The PDK used here is IHP SG13G2 with a modified .lib file: the timing, capacitance and power values were changed, while the .lef, .gds and wire RC files are unchanged. All results below are for the modified .lib, and differ from what the original PDK gives.

## config.mk

```make
export PLATFORM = ihp-sg13g2
export DESIGN_NAME = result_fifo_flat
export DESIGN_NICKNAME = d
export VERILOG_FILES = /design/src/rtl/result_fifo_if.sv /design/src/rtl/result_fifo.sv /design/src/flat_wrapper.sv
export SDC_FILE = /design/constraint.sdc
export NUM_CORES = 1
export LEC_CHECK = 0
export BUFFER_PORTS_ARGS = -buffer_cell sg13g2_buf_2
export CORE_MARGIN = 25
export CORE_UTILIZATION = 48
export CTS_BUF_LIST = sg13g2_buf_8
export CTS_CLUSTER_DIAMETER = 120
export DETAILED_ROUTE_END_ITERATION = 7
export LIB_FILES = /design/modified/sg13g2_stdcell_typ_1p20V_25C.lib
export MAX_ROUTING_LAYER = Metal4
export PLACE_DENSITY_LB_ADDON = 0.08
export SKIP_CTS_REPAIR_TIMING = 1
export SYNTH_ARGS = -nofsm -noshare
export SYNTH_HDL_FRONTEND = slang
export SYNTH_SLANG_ARGS = --single-unit
```

## constraint.sdc

```tcl
create_clock -name clk -period 1.1 [get_ports clk]
set_input_delay 0.055 -clock clk [delete_from_list [all_inputs] [get_ports clk]]
set_output_delay 0.055 -clock clk [all_outputs]
set_load 0.01 [all_outputs]
```

## src/rtl/result_fifo_if.sv

```systemverilog
// result_fifo_if: handshake/data bundle between the wrapper controller
// (master) and the result FIFO (slave).
//   clr       master->slave  synchronous clear
//   wr_req    master->slave  push wr_data (single-cycle pulse)
//   wr_data   master->slave  result word
//   rd_req    master->slave  pop head entry (single-cycle pulse)
//   rd_data   slave->master  head entry, 0 when empty (FWFT)
//   empty     slave->master  count == 0
//   full      slave->master  count == DEPTH
//   count     slave->master  stored entries
//   overflow  slave->master  sticky dropped-write flag
//   underflow slave->master  sticky read-while-empty flag
interface result_fifo_if #(
  parameter int unsigned DATA_WIDTH = 16,
  parameter int unsigned DEPTH      = 8
);
  localparam int unsigned ADDR_WIDTH = $clog2(DEPTH);

  logic                  clr;
  logic                  wr_req;
  logic [DATA_WIDTH-1:0] wr_data;
  logic                  rd_req;
  logic [DATA_WIDTH-1:0] rd_data;
  logic                  empty;
  logic                  full;
  logic [ADDR_WIDTH:0]   count;
  logic                  overflow;
  logic                  underflow;

  modport master (
    output clr, wr_req, wr_data, rd_req,
    input  rd_data, empty, full, count, overflow, underflow
  );

  modport slave (
    input  clr, wr_req, wr_data, rd_req,
    output rd_data, empty, full, count, overflow, underflow
  );
endinterface

```

## src/rtl/result_fifo.sv

```systemverilog
// result_fifo: first-word-fall-through result buffer.
// Ports:
//   clk  rising-edge clock
//   rst  asynchronous active-high reset
//   bus  result_fifo_if.slave (clear, push/pop handshake, head data, status)
// The head entry appears on rd_data with no read latency; full/empty are
// decoded from a dedicated count register rather than pointer comparison.
module result_fifo #(
  parameter int unsigned DATA_WIDTH = 16,
  parameter int unsigned DEPTH      = 8
) (
  input  logic         clk,
  input  logic         rst,
  result_fifo_if.slave bus
);
  localparam int unsigned ADDR_WIDTH = $clog2(DEPTH);
  localparam logic [ADDR_WIDTH:0] FullCount = (ADDR_WIDTH + 1)'(DEPTH);
  localparam logic [ADDR_WIDTH:0] OneCount  = (ADDR_WIDTH + 1)'(1);

  if (DEPTH < 2 || (DEPTH & (DEPTH - 1)) != 0) begin : g_bad_depth
    $error("result_fifo: DEPTH must be a power of 2 and at least 2");
  end

  logic [DATA_WIDTH-1:0] r_mem [DEPTH];
  logic [ADDR_WIDTH-1:0] r_wr_ptr;
  logic [ADDR_WIDTH-1:0] r_rd_ptr;
  logic [ADDR_WIDTH:0]   r_count;
  logic                  r_overflow;
  logic                  r_underflow;

  logic w_full;
  logic w_empty;
  logic w_wr_ok;
  logic w_rd_ok;

  assign w_full  = (r_count == FullCount);
  assign w_empty = (r_count == '0);

  // A pop in the same cycle frees a slot, so a full FIFO still takes the push.
  // clr suppresses both so that nothing lands in memory on a clear cycle.
  assign w_wr_ok = bus.wr_req && (!w_full || bus.rd_req) && !bus.clr;
  assign w_rd_ok = bus.rd_req && !w_empty && !bus.clr;

  always_ff @(posedge clk or posedge rst) begin
    if (rst) begin
      r_wr_ptr    <= '0;
      r_rd_ptr    <= '0;
      r_count     <= '0;
      r_overflow  <= 1'b0;
      r_underflow <= 1'b0;
    end else if (bus.clr) begin
      r_wr_ptr    <= '0;
      r_rd_ptr    <= '0;
      r_count     <= '0;
      r_overflow  <= 1'b0;
      r_underflow <= 1'b0;
    end else begin
      if (w_wr_ok) r_wr_ptr <= r_wr_ptr + 1'b1;
      if (w_rd_ok) r_rd_ptr <= r_rd_ptr + 1'b1;
      if (w_wr_ok && !w_rd_ok) begin
        r_count <= r_count + OneCount;
      end else if (w_rd_ok && !w_wr_ok) begin
        r_count <= r_count - OneCount;
      end
      if (bus.wr_req && !w_wr_ok) r_overflow  <= 1'b1;
      if (bus.rd_req && w_empty)  r_underflow <= 1'b1;
    end
  end

  // Storage carries no reset; a push racing an asserted rst is invisible
  // because the pointers and count are forced back to zero.
  always_ff @(posedge clk) begin
    if (w_wr_ok) r_mem[r_wr_ptr] <= bus.wr_data;
  end

  assign bus.rd_data   = w_empty ? '0 : r_mem[r_rd_ptr];
  assign bus.empty     = w_empty;
  assign bus.full      = w_full;
  assign bus.count     = r_count;
  assign bus.overflow  = r_overflow;
  assign bus.underflow = r_underflow;
endmodule

```

## src/flat_wrapper.sv

```systemverilog
// flat-port wrapper written by rule: the top's interface ports become plain ports
module result_fifo_flat 
#(
  parameter int unsigned DATA_WIDTH = 16,
  parameter int unsigned DEPTH      = 8
)
  (clk, rst, bus_clr, bus_wr_req, bus_wr_data, bus_rd_req, bus_rd_data, bus_empty, bus_full, bus_count, bus_overflow, bus_underflow);
  result_fifo_if #(.DATA_WIDTH(DATA_WIDTH), .DEPTH(DEPTH)) bus_i ();
  input  logic clk;
  input  logic rst;
  input wire logic [$bits(bus_i.clr)-1:0] bus_clr;
  input wire logic [$bits(bus_i.wr_req)-1:0] bus_wr_req;
  input wire logic [$bits(bus_i.wr_data)-1:0] bus_wr_data;
  input wire logic [$bits(bus_i.rd_req)-1:0] bus_rd_req;
  output wire logic [$bits(bus_i.rd_data)-1:0] bus_rd_data;
  output wire logic [$bits(bus_i.empty)-1:0] bus_empty;
  output wire logic [$bits(bus_i.full)-1:0] bus_full;
  output wire logic [$bits(bus_i.count)-1:0] bus_count;
  output wire logic [$bits(bus_i.overflow)-1:0] bus_overflow;
  output wire logic [$bits(bus_i.underflow)-1:0] bus_underflow;
  assign bus_i.clr = bus_clr;
  assign bus_i.wr_req = bus_wr_req;
  assign bus_i.wr_data = bus_wr_data;
  assign bus_i.rd_req = bus_rd_req;
  assign bus_rd_data = bus_i.rd_data;
  assign bus_empty = bus_i.empty;
  assign bus_full = bus_i.full;
  assign bus_count = bus_i.count;
  assign bus_overflow = bus_i.overflow;
  assign bus_underflow = bus_i.underflow;
  result_fifo #(.DATA_WIDTH(DATA_WIDTH), .DEPTH(DEPTH)) u_core (.clk(clk), .rst(rst), .bus(bus_i));
endmodule
```

## ihp-sg13g2_excerpts/config.mk

```make
# Excerpt of ihp-sg13g2/config.mk
# The design's config.mk overrides what is set with ?=.
export DONT_USE_CELLS += \
sg13g2_lgcp_1 \
sg13g2_sighold \
sg13g2_slgcp_1 \
sg13g2_dfrbp_2
export IO_PLACER_V ?= Metal2
export IO_PLACER_H ?= Metal3
export MIN_ROUTING_LAYER    ?= Metal2
export MAX_ROUTING_LAYER    ?= Metal5
```

## ihp-sg13g2_excerpts/tech.lef

```lef
# Excerpt of ihp-sg13g2/lef/sg13g2_tech.lef
LAYER Metal2
  TYPE ROUTING ;
  DIRECTION VERTICAL ;
  PITCH 0.48 ;
  WIDTH 0.20 ;
END Metal2
LAYER Metal3
  TYPE ROUTING ;
  DIRECTION HORIZONTAL ;
  PITCH 0.42 ;
  WIDTH 0.20 ;
END Metal3
LAYER Metal4
  TYPE ROUTING ;
  DIRECTION VERTICAL ;
  PITCH 0.48 ;
  WIDTH 0.20 ;
END Metal4
LAYER Metal5
  TYPE ROUTING ;
  DIRECTION HORIZONTAL ;
  PITCH 0.42 ;
  WIDTH 0.20 ;
END Metal5
# Excerpt of ihp-sg13g2/lef/sg13g2_stdcell.lef
SITE CoreSite
  CLASS CORE ;
  SIZE 0.48 BY 3.78 ;
END CoreSite
```

## ihp-sg13g2_excerpts/setRC.tcl

```tcl
# Excerpt of ihp-sg13g2/setRC.tcl
# Resistance in kohm and capacitance in pF, per um of wire. Final timing uses extracted values instead.
set_layer_rc -layer Metal2 -resistance 2.53519E-03 -capacitance 1.69121E-04
set_layer_rc -layer Metal3 -resistance 1.54329E-03 -capacitance 1.82832E-04
set_layer_rc -layer Metal4 -resistance 6.31424E-04 -capacitance 1.66454E-04
set_layer_rc -layer Metal5 -resistance 6.84051E-04 -capacitance 8.57431E-05
set_wire_rc -signal -resistance 2.07259E-03 -capacitance 1.73072E-04
set_wire_rc -clock -resistance 2.48603E-03 -capacitance 1.44812E-04
```

## ihp-sg13g2_excerpts/modified/cells.lib

```liberty
/* modified .lib: these are not the original PDK's values */
/* An excerpt, not the whole library; the values are the modified ones that the flow read. It holds,
   for a selection of cell families, the type with the most total area after synthesis (run 1). Some
   cells of the worst setup path after layout (run 1) are included. Some of that path's arcs have
   their delay table, with only the index points near the path's slews and loads. Of an arc's
   conditions, only those that set its delay on the path are kept. The other tables are samples, cut
   to their first index points. Everything else is left out. */
/* /design/modified/sg13g2_stdcell_typ_1p20V_25C.lib (modified) */
library (sg13g2_stdcell_typ_1p20V_25C) {
  delay_model : table_lookup;
  capacitive_load_unit (1,pf);
  leakage_power_unit : "1pW";
  time_unit : "1ns";
  voltage_unit : "1V";
  nom_voltage : 1.2;
  power_lut_template (POWER_7x7ds1) {
    variable_1 : input_transition_time;
    variable_2 : total_output_net_capacitance;
  }
  lu_table_template (TIMING_DELAY_7x7ds1) {
    variable_1 : input_net_transition;
    variable_2 : total_output_net_capacitance;
  }
  power_lut_template (passive_POWER_7x1ds1) {
    variable_1 : input_transition_time;
  }
  cell (sg13g2_a21oi_1) {
    area : 9.072;
    cell_leakage_power : 51.5147;
    pin (Y) {
      direction : "output";
      function : "!((A1*A2)+B1)";
      max_capacitance : 0.3;
      timing () {
        related_pin : "A1";
        timing_sense : negative_unate;
        timing_type : combinational;
        cell_rise (TIMING_DELAY_7x7ds1) {
          index_1 ("0.0186, 0.0966, 0.174");
          index_2 ("0.001, 0.0234");
          values ( \
            "0.03659, 0.139388", \
            "0.0566653, 0.164706", \
            "0.0676545, 0.185993" \
          );
        }
      }
    }
    pin (A1) {
      direction : "input";
      capacitance : 0.00349615;
    }
    pin (A2) {
      direction : "input";
      capacitance : 0.00353741;
    }
    pin (B1) {
      direction : "input";
      capacitance : 0.00333882;
    }
  }
  cell (sg13g2_and2_1) {
    area : 9.072;
    cell_leakage_power : 70.1811;
    pin (X) {
      direction : "output";
      function : "(A*B)";
      max_capacitance : 0.3;
      timing () {
        related_pin : "A";
        timing_sense : positive_unate;
        timing_type : combinational;
        cell_rise (TIMING_DELAY_7x7ds1) {
          index_1 ("0.0186, 0.0966");
          index_2 ("0.001, 0.0234");
          values ( \
            "0.0444193, 0.0905049", \
            "0.0659864, 0.112724" \
          );
        }
      }
    }
    pin (A) {
      direction : "input";
      capacitance : 0.00246628;
    }
    pin (B) {
      direction : "input";
      capacitance : 0.00246004;
    }
  }
  cell (sg13g2_buf_2) {
    area : 9.072;
    pin (X) {
      direction : "output";
      function : "A";
      max_capacitance : 0.6;
      timing () {
        related_pin : "A";
        timing_sense : positive_unate;
        timing_type : combinational;
        cell_rise (TIMING_DELAY_7x7ds1) {
          index_1 ("0.0186, 0.0966, 0.174");
          index_2 ("0.001, 0.0468, 0.078");
          values ( \
            "0.035323, 0.0795073, 0.107079", \
            "0.0589103, 0.103775, 0.131317", \
            "0.0741718, 0.11997, 0.147554" \
          );
        }
        cell_fall (TIMING_DELAY_7x7ds1) {
          index_1 ("0.0186, 0.0966, 0.174");
          index_2 ("0.001, 0.0468");
          values ( \
            "0.0384601, 0.0772178", \
            "0.0613171, 0.100894", \
            "0.0763447, 0.117121" \
          );
        }
      }
    }
    pin (A) {
      direction : "input";
      capacitance : 0.00369316;
    }
  }
  cell (sg13g2_buf_8) {
    area : 23.5872;
    cell_leakage_power : 637.275;
    pin (X) {
      direction : "output";
      function : "A";
      max_capacitance : 2.4;
      internal_power () {
        related_pin : "A";
        rise_power (POWER_7x7ds1) {
          index_1 ("0.0186, 0.0966, 0.174");
          index_2 ("0.001, 0.1872, 0.312");
          values ( \
            "0.0335845, 0.0374255, 0.0376198", \
            "0.0329229, 0.0355807, 0.0364997", \
            "0.0333363, 0.0350244, 0.0352343" \
          );
        }
      }
    }
    pin (A) {
      direction : "input";
      capacitance : 0.0120777;
    }
  }
  cell (sg13g2_dfrbpq_1) {
    area : 48.9888;
    cell_leakage_power : 234.837;
    pin (Q) {
      direction : "output";
      function : "IQ";
      max_capacitance : 0.3;
      timing () {
        related_pin : "CLK";
        timing_sense : non_unate;
        timing_type : rising_edge;
        cell_rise (TIMING_DELAY_7x7ds1) {
          index_1 ("0.0186, 0.0966");
          index_2 ("0.001, 0.0234, 0.039");
          values ( \
            "0.159438, 0.225987, 0.270169", \
            "0.197761, 0.264896, 0.309197" \
          );
        }
      }
    }
    pin (CLK) {
      direction : "input";
      capacitance : 0.00276968;
      internal_power () {
        rise_power (passive_POWER_7x1ds1) {
          index_1 ("0.0186, 0.0966, 0.174");
          values ( \
            "0.0111573, 0.0107671, 0.0107938" \
          );
        }
      }
    }
    pin (D) {
      direction : "input";
      capacitance : 0.00141962;
    }
    pin (RESET_B) {
      direction : "input";
      capacitance : 0.00508666;
    }
    ff (IQ,IQN) {
      clear : "RESET_B'";
      clocked_on : "CLK";
      next_state : "D";
    }
  }
  cell (sg13g2_inv_1) {
    area : 5.4432;
    cell_leakage_power : 37.1719;
    pin (Y) {
      direction : "output";
      function : "!(A)";
      max_capacitance : 0.3;
      timing () {
        related_pin : "A";
        timing_sense : negative_unate;
        timing_type : combinational;
        cell_rise (TIMING_DELAY_7x7ds1) {
          index_1 ("0.0186, 0.0966, 0.174");
          index_2 ("0.001, 0.0234, 0.039");
          values ( \
            "0.0123388, 0.0509381, 0.0768822", \
            "0.0239, 0.0764274, 0.103405", \
            "0.0296756, 0.096618, 0.126742" \
          );
        }
      }
    }
    pin (A) {
      direction : "input";
      capacitance : 0.00387106;
    }
  }
  cell (sg13g2_mux2_1) {
    area : 18.144;
    cell_leakage_power : 110.853;
    pin (X) {
      direction : "output";
      function : "(!S*A0)+(S*A1)";
      max_capacitance : 0.3;
      timing () {
        related_pin : "S";
        timing_sense : negative_unate;
        timing_type : combinational;
        when : "(A0 * !A1)";
        cell_fall (TIMING_DELAY_7x7ds1) {
          index_1 ("0.0186, 0.0966");
          index_2 ("0.001, 0.0234, 0.039");
          values ( \
            "0.105341, 0.15556, 0.183016", \
            "0.130714, 0.180878, 0.208427" \
          );
        }
      }
      internal_power () {
        related_pin : "S";
        rise_power (POWER_7x7ds1) {
          index_1 ("0.0186, 0.0966");
          index_2 ("0.001, 0.0234, 0.039");
          values ( \
            "0.00553683, 0.005769, 0.00578577", \
            "0.00548111, 0.00570151, 0.00573713" \
          );
        }
      }
    }
    pin (A0) {
      direction : "input";
      capacitance : 0.00300299;
    }
    pin (A1) {
      direction : "input";
      capacitance : 0.00311538;
    }
    pin (S) {
      direction : "input";
      capacitance : 0.00545433;
    }
  }
  cell (sg13g2_nand2b_1) {
    area : 9.072;
    cell_leakage_power : 104.181;
    pin (Y) {
      direction : "output";
      function : "!(!A_N*B)";
      max_capacitance : 0.3;
      timing () {
        related_pin : "A_N";
        timing_sense : positive_unate;
        timing_type : combinational;
        cell_rise (TIMING_DELAY_7x7ds1) {
          index_1 ("0.0186, 0.0966, 0.174");
          index_2 ("0.001, 0.0234");
          values ( \
            "0.0322957, 0.0728891", \
            "0.0529735, 0.0939207", \
            "0.0660145, 0.107336" \
          );
        }
      }
    }
    pin (A_N) {
      direction : "input";
      capacitance : 0.00224218;
    }
    pin (B) {
      direction : "input";
      capacitance : 0.00302537;
    }
  }
  cell (sg13g2_nor2_1) {
    area : 7.2576;
    cell_leakage_power : 70.485;
    pin (Y) {
      direction : "output";
      function : "!(A+B)";
      max_capacitance : 0.3;
    }
    pin (A) {
      direction : "input";
      capacitance : 0.00343597;
    }
    pin (B) {
      direction : "input";
      capacitance : 0.00329854;
    }
  }
  cell (sg13g2_nor3_1) {
    area : 9.072;
    pin (Y) {
      direction : "output";
      function : "!(A+B+C)";
      max_capacitance : 0.3;
      timing () {
        related_pin : "B";
        timing_sense : negative_unate;
        timing_type : combinational;
        cell_rise (TIMING_DELAY_7x7ds1) {
          index_1 ("0.0186, 0.0966");
          index_2 ("0.001, 0.0234");
          values ( \
            "0.0684756, 0.259358", \
            "0.0926236, 0.286938" \
          );
        }
      }
    }
    pin (A) {
      direction : "input";
      capacitance : 0.00340241;
    }
    pin (B) {
      direction : "input";
      capacitance : 0.00341515;
    }
    pin (C) {
      direction : "input";
      capacitance : 0.0032756;
    }
  }
  cell (sg13g2_o21ai_1) {
    area : 9.072;
    cell_leakage_power : 101.312;
    pin (Y) {
      direction : "output";
      function : "!((A1+A2)*B1)";
      max_capacitance : 0.3;
      timing () {
        related_pin : "A2";
        timing_sense : negative_unate;
        timing_type : combinational;
        cell_fall (TIMING_DELAY_7x7ds1) {
          index_1 ("0.0186, 0.0966, 0.174");
          index_2 ("0.001, 0.0234");
          values ( \
            "0.0232002, 0.0788671", \
            "0.0369137, 0.0995572", \
            "0.0444101, 0.116615" \
          );
        }
      }
    }
    pin (A1) {
      direction : "input";
      capacitance : 0.00313554;
    }
    pin (A2) {
      direction : "input";
      capacitance : 0.00310676;
    }
    pin (B1) {
      direction : "input";
      capacitance : 0.00298496;
    }
  }
  cell (sg13g2_or3_2) {
    area : 14.5152;
    cell_leakage_power : 138.012;
    pin (X) {
      direction : "output";
      function : "(A+B+C)";
      max_capacitance : 0.6;
      timing () {
        related_pin : "C";
        timing_sense : positive_unate;
        timing_type : combinational;
        cell_rise (TIMING_DELAY_7x7ds1) {
          index_1 ("0.0186, 0.0966");
          index_2 ("0.001, 0.0468, 0.078");
          values ( \
            "0.0503365, 0.105103, 0.138176", \
            "0.0812835, 0.136919, 0.17007" \
          );
        }
      }
    }
    pin (A) {
      direction : "input";
      capacitance : 0.00320626;
    }
    pin (B) {
      direction : "input";
      capacitance : 0.00312671;
    }
    pin (C) {
      direction : "input";
      capacitance : 0.00297192;
    }
  }
  cell (sg13g2_tiehi) {
    area : 7.2576;
    cell_leakage_power : 49.9368;
    pin (L_HI) {
      direction : "output";
      function : "1";
    }
  }
  cell (sg13g2_xnor2_1) {
    area : 14.5152;
    cell_leakage_power : 99.3312;
    pin (Y) {
      direction : "output";
      function : "!(A^B)";
      max_capacitance : 0.3;
      timing () {
        related_pin : "A";
        timing_sense : non_unate;
        timing_type : combinational;
        cell_rise (TIMING_DELAY_7x7ds1) {
          index_1 ("0.0186, 0.0966");
          index_2 ("0.001, 0.0234, 0.039");
          values ( \
            "0.041341, 0.141675, 0.210024", \
            "0.0622727, 0.166123, 0.234748" \
          );
        }
      }
    }
    pin (A) {
      direction : "input";
      capacitance : 0.00680237;
    }
    pin (B) {
      direction : "input";
      capacitance : 0.00615686;
    }
  }
}
```

Results with the modified .lib:
* The excerpt's cells in the synthesized netlist (run 1)
** Instances and area
- dfrbpq_1 :: count 140, area of all instances 6858.4 µm²
- mux2_1 :: count 121, area of all instances 2195.4 µm²
- buf_8 :: count 12, area of all instances 283.0 µm²
- a21oi_1 :: count 21, area of all instances 190.5 µm²
- nand2b_1 :: count 20, area of all instances 181.4 µm²
- nor2_1 :: count 17, area of all instances 123.4 µm²
- xnor2_1 :: count 4, area of all instances 58.1 µm²
- o21ai_1 :: count 5, area of all instances 45.4 µm²
- or3_2 :: count 3, area of all instances 43.5 µm²
- nor3_1 :: count 4, area of all instances 36.3 µm²
- buf_2 :: count 3, area of all instances 27.2 µm²
- inv_1 :: count 4, area of all instances 21.8 µm²
- and2_1 :: count 2, area of all instances 18.1 µm²
- tiehi :: count 1, area of all instances 7.3 µm²
- other types (19) :: count 103, area of all instances 2166.4 µm²
- all cells :: count 460, area of all instances 12256.2 µm²

* Worst setup path after layout (run 1), arc by arc
Extracted parasitics: loads include the wires, and delays are computed at the effective capacitance, not at the whole load.
** Start of the path
- Kind :: register to register
- Launch clock arrival :: 0.1968 ns
** Arc by arc
- dfrbpq_1 :: arc CLK->Q, edge in and out rise->rise, input wire delay 0.0000 ns, input slew 0.0144 ns, load 0.0178 pF, arc delay 0.2070 ns, arrival at the output 0.4038 ns
- or3_2 :: arc C->X, edge in and out rise->rise, input wire delay 0.0002 ns, input slew 0.0815 ns, load 0.0199 pF, arc delay 0.0981 ns, arrival at the output 0.5021 ns
- o21ai_1 :: arc A2->Y, edge in and out rise->fall, input wire delay 0.0001 ns, input slew 0.0407 ns, load 0.0054 pF, arc delay 0.0384 ns, arrival at the output 0.5406 ns
- buf_2 :: arc A->X, edge in and out fall->fall, input wire delay 0.0001 ns, input slew 0.0308 ns, load 0.0413 pF, arc delay 0.0758 ns, arrival at the output 0.6164 ns
- buf_4 :: arc A->X, edge in and out fall->fall, input wire delay 0.0008 ns, input slew 0.0477 ns, load 0.0291 pF, arc delay 0.0604 ns, arrival at the output 0.6776 ns
- nor3_1 :: arc B->Y, edge in and out fall->rise, input wire delay 0.0001 ns, input slew 0.0229 ns, load 0.0043 pF, arc delay 0.0976 ns, arrival at the output 0.7753 ns
- buf_2 :: arc A->X, edge in and out rise->rise, input wire delay 0.0000 ns, input slew 0.0990 ns, load 0.0484 pF, arc delay 0.1049 ns, arrival at the output 0.8803 ns
- buf_2 :: arc A->X, edge in and out rise->rise, input wire delay 0.0003 ns, input slew 0.0663 ns, load 0.0459 pF, arc delay 0.0929 ns, arrival at the output 0.9734 ns
- mux2_1 :: arc S->X, edge in and out rise->fall, input wire delay 0.0003 ns, input slew 0.0644 ns, load 0.0046 pF, arc delay 0.1283 ns, arrival at the output 1.1020 ns
** At the end point
- Arrival time :: 1.1020 ns
- Required time :: 1.1773 ns
- Setup slack :: 0.0752 ns

Results with the modified .lib:
==> results_dict.tcl, run 1 <==
set metrics [dict create \
    antenna_found_initial 0 \
    core_sq_um 24600 \
    switchingPower_mw 2.79 \
    timing.hold.ws_ns 0.0372 \
    final_common_cell "dfrbpq_1" \
    die_h_um 210 \
    grt_max_degree 17 \
    n_antenna_cell 0 \
    fmax_ghz 0.976 \
    synth_warnings 1 \
    dp_hpwl_um 14800 \
    clockBufferDepth 3 \
    routedWlPerCell_um 28.8 \
    ios 45 \
    syn_area_sq_um 12300 \
    max-cap-violations 0 \
    worstSetupPathType "flop to flop" \
    dieArea_sq_um 44000 \
    power.internal_mw 11.7 \
    leakage_nw 577 \
    nets 722 \
    h-tree-depth 5 \
    synth_top_area_cell "dfrbpq_1" \
    fin_area_sq_um 14700 \
    drive_above_1_share 0.198 \
    min_period_ns 1.02 \
    critPathRequiredTime_ns 1.18 \
    ys_seq_area_frac 0.560 \
    ir_worst_vdd_mv 6.86 \
    status "complete, but fails checks" \
    rsz0062_at_grt "false" \
    worstPathArrival_ns 1.10 \
    clockPowerShare 0.337 \
    metal4_usage 0 \
    final_cell_mix "dfrbpq_1, tiehi, mux2_1" \
    drv_slew 0 \
    powerDensity_nw_per_um2 989 \
    track_usage 0.0874 \
    setup_tns_ns 0 \
    totalWireLength_um 20500 \
    tightest_slew_ns 0.245 \
    port_buffers 44 \
    slowest_delay_ns 0.21 \
    p_seq_frac 0.575 \
    postSynthAreaPerCell_sq_um 26.6 \
    fin_skew_ns 0.00342 \
    fin_util 0.595 \
    final-setup-viol-count 0 \
    cp-start-kind "flop" \
    dr.pass1.iters 4 \
    clk_latency_ns 0.20 \
    hp-class "input pin to flop" \
    cts_root_buf "buf_8" \
    finalCritPeriodShare 0.932 \
    share_comb_of_total_power 0.087 \
    cpMaxStageDelayCell "dfrbpq_1" \
    ys.flop_type "dfrbpq_1" \
    finalHoldViolCount 0 \
    preCtsSetupSlack_ns 0.0133 \
    postSynthCellCount 460 \
    area_growth_pct 19.6 \
    synth_seq_cells 140 \
    cts_buffers 49 \
    final_cells 711 \
    gr-max-usage-layer "Metal2" \
    first_iter_violations 135 \
    fp.dieW_um 210 \
    grt_overflow 0 \
    ant_nets 0 \
    violations "fanout limit" \
    synth_cell_types 33 \
    cts.sinks 140 \
    cp_cell_sequence "or3_2 -> o21ai_1 -> buf_2 -> buf_4 -> nor3_1 -> buf_2 -> buf_2 -> mux2_1" \
    start_util 0.498 \
    use_metal3 0.106 \
    cpMostUsedCell "buf_2" \
    synth.top_cell.area_share 0.560 \
    setup_ws_ns 0.0752 \
    synth.area.top_cells "dfrbpq_1, mux2_1, mux4_1" \
    crit_fanout 8 \
    via_per_inst 5.70 \
    cts_tree "done" \
    vias 4056 \
    dp_cells 645 \
    endpoint_kind "flop" \
    gp_congestion 0.580 \
    relSlewSlack 0.902 \
    grt_pass1_vias 4537 \
    power_mw 14.5 \
    swShare 0.193 \
    well_tap_count 0 \
    drc_errors 0 \
    postPlaceCellArea_sq_um 13400 \
    path_clk_slew_ns 0.02 \
    fanout_violations 1 \
    fp-row-count 41 \
    grt_use_metal2 0.152 \
    grt_pass1_wl_um 32000 \
]
## per-layer routing
layer,wire length (um),up-vias,part of all wire
Metal4,129,0,0.0063
Metal2,10900,1851,0.53
Metal3,9470,28,0.46
Metal1,-,2177,-
Metal5,0,-,0
## registers in the layout, summed over array words and instances, names as in the netlist
| name | cells |
|---|---|
| u_core.r_wr_ptr | 3 |
| u_core.r_mem | 128 |
| u_core.r_rd_ptr | 3 |
| u_core.bus.underflow | 1 |
| u_core.bus.overflow | 1 |
| u_core.bus.count | 4 |
## Yosys cell counts, types with 2 or more instances
| master | n |
|---|---|
| dfrbpq_1 | 140 |
| mux2_1 | 121 |
| mux4_1 | 32 |
| nand2_1 | 22 |
| a21oi_1 | 21 |
| nand2b_1 | 20 |
| nor2_1 | 17 |
| buf_1 | 14 |
| buf_8 | 12 |
| mux2_2 | 9 |
| buf_16 | 5 |
| o21ai_1 | 5 |
| inv_1 | 4 |
| nor3_1 | 4 |
| nor3_2 | 4 |
| xnor2_1 | 4 |
| buf_2 | 3 |
| or3_2 | 3 |
| a221oi_1 | 2 |
| and2_1 | 2 |
| buf_4 | 2 |
| nand3_1 | 2 |
| nor2b_1 | 2 |
## path summary, 6_finish.rpt
| path | from | endpoint | slack [ns] | cells past startpoint |
|---|---|---|---|---|
| min in group asynchronous | rst | u_core.bus.overflow | 0.10 | 2 |
| max in group asynchronous | rst | u_core.r_wr_ptr[0] | 0.83 | 3 |
| min reg2reg | u_core.bus.underflow | u_core.bus.underflow | 0.28 | 2 |
| max | u_core.bus.count[1] | u_core.r_mem[2][15] | 0.08 | 8 |
| min | bus_wr_data[0] | u_core.r_mem[4][0] | 0.04 | 2 |
| max reg2reg | u_core.bus.count[1] | u_core.r_mem[2][15] | 0.08 | 8 |
## power by group through the flow
| stage | registers (mW) | logic, mW | clock network [mW] |
|---|---|---|---|
| after floorplan | 8.26 | 0.924 | 0 |
| after global placement | 8.35 | 1.23 | 0 |
| after detailed placement | 8.38 | 1.25 | 0 |
| after CTS | 8.35 | 1.26 | 4.94 |
| after global routing | 8.40 | 1.41 | 5.16 |
| final | 8.34 | 1.26 | 4.89 |
## cells by family after synthesis
group           synth area share
flops                      0.560
buf+inv                   0.0563
other cells             0.000592
mux                        0.293
xor+xnor                 0.00592
compound gates            0.0235
simple gates              0.0608
## critical path, delay by kind of cell (launching register included)
kind | cells | cell delay [ns]
AO/OA/AOI/OAI | 1 | 0.04
buffers and inverters | 4 | 0.33
flip-flops | 1 | 0.21
multiplexers | 1 | 0.13
AND/OR/NAND/NOR | 2 | 0.20
## final cells by class
| cell class | instances | area [sq um] |
|---|---|---|
| clock buffer | 49 | 1160 |
| clock inverter | 12 | 65.3 |
| fill | 1211 | 9970 |
| inverter | 4 | 21.8 |
| multi-input combinational | 279 | 4700 |
| sequential | 140 | 6860 |
| tie | 128 | 929 |
| timing repair buffer | 99 | 924 |
Power figures use the tool's default switching activity.
==> run 2: changes to the inputs <==
--- a/config.mk
+++ b/config.mk
@@ -7,12 +7,11 @@
 export LEC_CHECK = 0
 export BUFFER_PORTS_ARGS = -buffer_cell sg13g2_buf_2
 export CORE_MARGIN = 25
-export CORE_UTILIZATION = 48
+export CORE_UTILIZATION = 35
 export CTS_BUF_LIST = sg13g2_buf_8
 export CTS_CLUSTER_DIAMETER = 120
 export DETAILED_ROUTE_END_ITERATION = 7
 export LIB_FILES = /design/modified/sg13g2_stdcell_typ_1p20V_25C.lib
-export MAX_ROUTING_LAYER = Metal4
 export PLACE_DENSITY_LB_ADDON = 0.08
 export SKIP_CTS_REPAIR_TIMING = 1
 export SYNTH_ARGS = -nofsm -noshare
==> constraint.sdc (replaced) <==
create_clock -name clk -period 1.3 [get_ports clk]
set_input_delay 0.065 -clock clk [delete_from_list [all_inputs] [get_ports clk]]
set_output_delay 0.065 -clock clk [all_outputs]
set_load 0.01 [all_outputs]
Results with the modified .lib:
==> results_dict.tcl, run 2 (synthesis results as in run 1) <==
set metrics [dict create \
    totalWireLength_um 22100 \
    violations "fanout limit" \
    cts_root_buf "buf_8" \
    postPlaceCellArea_sq_um 13400 \
    hp-class "input pin to flop" \
    ios 45 \
    port_buffers 44 \
    clockBufferDepth 3 \
    start_util 0.355 \
    well_tap_count 0 \
    drc_errors 0 \
    dp_hpwl_um 15700 \
    power.internal_mw 9.89 \
    tightest_slew_ns 0.313 \
    leakage_nw 1100 \
    fmax_ghz 0.874 \
    grt_pass1_vias 4571 \
    powerDensity_nw_per_um2 840 \
    relSlewSlack 0.875 \
    p_seq_frac 0.576 \
    status "complete, but fails checks" \
    cp_cell_sequence "or3_2 -> o21ai_1 -> buf_2 -> nor3_2 -> buf_1 -> mux2_1" \
    routedWlPerCell_um 31.2 \
    largest_reg_flops 128 \
    slowest_delay_ns 0.21 \
    nets 717 \
    cpMaxStageDelayCell "buf_1" \
    grt_pass1_wl_um 33700 \
    first_iter_violations 162 \
    gp_congestion 0.458 \
    fanout_violations 1 \
    critPathRequiredTime_ns 1.38 \
    vias 3966 \
    ir_worst_vdd_mv 6.91 \
    drive_above_1_share 0.184 \
    die_h_um 237 \
    h-tree-depth 5 \
    crit_fanout 8 \
    fp.dieW_um 237 \
    finalHoldViolCount 0 \
    via_per_inst 5.62 \
    path_clk_slew_ns 0.02 \
    setup_tns_ns 0 \
    fp-row-count 49 \
    clk_latency_ns 0.20 \
    cts_buffers 49 \
    area_growth_pct 18.9 \
    grt_overflow 0 \
    fin_area_sq_um 14600 \
    drv_slew 0 \
    cp-start-kind "flop" \
    antenna_found_initial 0 \
    max-cap-violations 0 \
    min_period_ns 1.14 \
    core_sq_um 34500 \
    endpoint_kind "flop" \
    final_common_cell "dfrbpq_1" \
    finalCritPeriodShare 0.880 \
    track_usage 0.0547 \
    cts_tree "done" \
    clockPowerShare 0.339 \
    final-setup-viol-count 0 \
    worstPathArrival_ns 1.22 \
    rsz0062_at_grt "false" \
    swShare 0.193 \
    ant_nets 0 \
    dr.pass1.iters 4 \
    top_register "u_core.r_mem" \
    share_comb_of_total_power 0.086 \
    dieArea_sq_um 56200 \
    final_cell_mix "dfrbpq_1, tiehi, mux2_1" \
    grt_max_degree 17 \
    n_antenna_cell 0 \
    worstSetupPathType "flop to flop" \
    fin_skew_ns 0.00418 \
    switchingPower_mw 2.37 \
    cts.sinks 140 \
]
## run 2: final cells by class
type                       instances  area [sq um]
timing repair buffer              94           847
fill                            2043         19900
clock inverter                    12          65.3
tie                              128           929
clock buffer                      49          1160
multi-input combinational        279          4700
inverter                           4          21.8
sequential                       140          6860
## run 2: path summary, 6_finish.rpt
check                                      from                   end  slack (ns)  depth (start not counted)
max                         u_core.bus.count[0]    u_core.r_mem[4][6]        0.16                          6
min in group asynchronous                   rst   u_core.bus.count[3]        0.11                          2
max in group asynchronous                   rst    u_core.r_rd_ptr[2]        1.02                          3
min                                  bus_wr_req   u_core.bus.overflow        0.03                          3
min reg2reg                u_core.bus.underflow  u_core.bus.underflow        0.28                          2
max reg2reg                 u_core.bus.count[0]    u_core.r_mem[4][6]        0.16                          6
## run 2: routing by layer
metal | GRT usage | vias to the layer above | wire [um]
Metal1 | - | 2172 | -
Metal2 | 0.133 | 1782 | 11900
Metal3 | 0.0907 | 12 | 10100
Metal4 | 0 | 0 | 30
Metal5 | 0 | - | 0
## run 2: power by group through the flow
stage                     clock network (mW)  registers [mW]  logic (mW)
after global placement                     0            7.08        1.05
after global routing                    4.42            7.11        1.18
final                                   4.15            7.06        1.05
after floorplan                            0            6.99       0.782
after detailed placement                   0            7.09        1.06
after CTS                               4.21            7.06        1.07
## run 2: worst max-delay path: cells and delay by family (launching register included)
| kind | cells | cell delay [ns] |
|---|---|---|
| buf+inv | 2 | 0.31 |
| flops | 1 | 0.20 |
| compound gates | 1 | 0.10 |
| simple gates | 2 | 0.26 |
| mux | 1 | 0.16 |
## run 2: stage by stage
step	setup WS, ns	hold WS (ns)	power, mW	cells	utilization
after detailed placement	0.140	0.237	8.15	645	0.387
after global placement	0.152	0.238	8.13	645	0.387
after global routing	0.0489	0.0261	12.7	706	0.423
after floorplan	0.284	0.168	7.77	587	-
after CTS	0.134	0.0130	12.3	706	0.423
final	0.156	0.0341	12.3	706	0.423
==> run 3: changes to the inputs <==
==> constraint.sdc (replaced) <==
create_clock -name clk -period 1.3 [get_ports clk]
set_input_delay 0.065 -clock clk [delete_from_list [all_inputs] [get_ports clk]]
set_output_delay 0.065 -clock clk [all_outputs]
set_load 0.02 [all_outputs]
Results with the modified .lib:
==> results_dict.tcl, run 3 (synthesis results as in run 1) <==
set metrics [dict create \
    status "complete, but fails checks" \
    grt_pass1_wl_um 33800 \
    h-tree-depth 5 \
    cts_root_buf "buf_8" \
    setup_tns_ns 0 \
    cp_cell_sequence "or3_2 -> o21ai_1 -> buf_8 -> or3_2 -> buf_1 -> mux2_2" \
    grt_overflow 0 \
    min_period_ns 1.12 \
    ios 45 \
    clockBufferDepth 3 \
    final_common_cell "dfrbpq_1" \
    cpMostUsedCell "or3_2" \
    antenna_found_initial 0 \
    switchingPower_mw 2.43 \
    preCtsSetupSlack_ns 0.151 \
    powerDensity_nw_per_um2 842 \
    nets 720 \
    area_growth_pct 19.4 \
    largest_reg_flops 128 \
    worstPathArrival_ns 1.20 \
    well_tap_count 0 \
    cts_tree "done" \
    rsz0062_at_grt "false" \
    r2r_cells 6 \
    violations "fanout limit" \
    first_iter_violations 188 \
    fillers 2025 \
    max-cap-violations 0 \
    core_sq_um 34500 \
    timing.hold.ws_ns 0.0349 \
    cts.sinks 140 \
    setup_ws_ns 0.176 \
    drive_above_1_share 0.186 \
    endpoint_kind "flop" \
    critPathRequiredTime_ns 1.38 \
    fp.dieW_um 237 \
    fin_skew_ns 0.00549 \
    finalCritPeriodShare 0.864 \
    swShare 0.197 \
    via_per_inst 5.71 \
    dp_hpwl_um 15800 \
    fin_util 0.424 \
    totalWireLength_um 22100 \
    track_usage 0.0548 \
    slowest_delay_ns 0.20 \
    final-setup-viol-count 0 \
    n_antenna_cell 0 \
    fanout_violations 1 \
    clockPowerShare 0.339 \
    dr.pass1.iters 4 \
    finalHoldViolCount 0 \
    critPathTopFamily "simple AND/OR/NAND/NOR gates" \
    dieArea_sq_um 56200 \
    dp_cells 647 \
    power.internal_mw 9.89 \
    leakage_nw 1100 \
    fp-row-count 49 \
    ant_nets 0 \
    worstSetupPathType "flop to flop" \
    relSlewSlack 0.899 \
    cts_buffers 49 \
    share_comb_of_total_power 0.089 \
    cpMaxStageDelayCell "dfrbpq_1" \
    drv_slew 0 \
    hp-class "input pin to flop" \
    grt_pass1_vias 4593 \
    top_register "u_core.r_mem" \
    final_cell_mix "dfrbpq_1, tiehi, mux2_1" \
    fmax_ghz 0.890 \
    p_seq_frac 0.572 \
    cp-start-kind "flop" \
    multi_input_area_sq_um 4700 \
    tightest_slew_ns 0.252 \
    die_h_um 237 \
    crit_buf_inv 2 \
    cp.depth 6 \
    start_util 0.355 \
    routedWlPerCell_um 31.2 \
    final_cells 709 \
    ir_worst_vdd_mv 10.9 \
    port_buffers 44 \
    drc_errors 0 \
    path_clk_slew_ns 0.02 \
    vias 4051 \
    whs_path_depth 3 \
    regArea_sq_um 6860 \
    crit_fanout 8 \
    grt_max_degree 17 \
    clk_latency_ns 0.20 \
    gp_congestion 0.457 \
]
run 3: changes by cell type in the layout (fill, tap and decap cells not counted), sizes merged:
cell	change
dlygate4sd3	+1
buf	+2
run 3: power groups by stage:
stage               Clock (mW)  Combinational [mW]  Sequential (mW)
finish                    4.18                1.10             7.05
global route              4.44                1.22             7.11
CTS                       4.23                1.12             7.06
detailed placement           0                1.10             7.09
global placement             0                1.09             7.08
floorplan                    0               0.817             6.99
run 3: worst min-delay path: cells and delay by family:
kind | cells | cell delay (ns)
simple gates | 1 | 0.03
compound gates | 1 | 0.05
buf+inv | 1 | 0.05
run 3: metal layers:
| layer | track usage | routed length [um] | vias up |
|---|---|---|---|
| Metal1 | - | - | 2179 |
| Metal2 | 0.129 | 11500 | 1858 |
| Metal3 | 0.0939 | 10500 | 14 |
| Metal4 | 0 | 128 | 0 |
| Metal5 | 0 | 0 | - |
run 3: worst paths after layout:
path                                 startpoint              endpoint  slack, ns
setup / recovery            u_core.bus.count[0]    u_core.r_mem[7][3]       0.18
hold / removal                       bus_wr_req   u_core.bus.overflow       0.03
setup reg to reg            u_core.bus.count[0]    u_core.r_mem[7][3]       0.18
hold reg to reg            u_core.bus.underflow  u_core.bus.underflow       0.28
max in group asynchronous                   rst    u_core.r_wr_ptr[1]       1.01
min in group asynchronous                   rst   u_core.bus.overflow       0.12
run 3: area by class of cell:
type / instances / area share
clock buffer: 49 / 0.0790
clock inverter: 12 / 0.00446
inverter: 4 / 0.00149
multi-input combinational: 279 / 0.321
sequential: 140 / 0.469
tie: 128 / 0.0635
timing repair buffer: 97 / 0.0615
run 3: through the flow:
stage / area, sq um / total power [mW]
5_1_grt: 14600 / 12.8
2_1_floorplan: 13200 / 7.81
3_3_place_gp: 13400 / 8.17
6_report: 14600 / 12.3
4_1_cts: 14600 / 12.4
3_5_place_dp: 13400 / 8.19
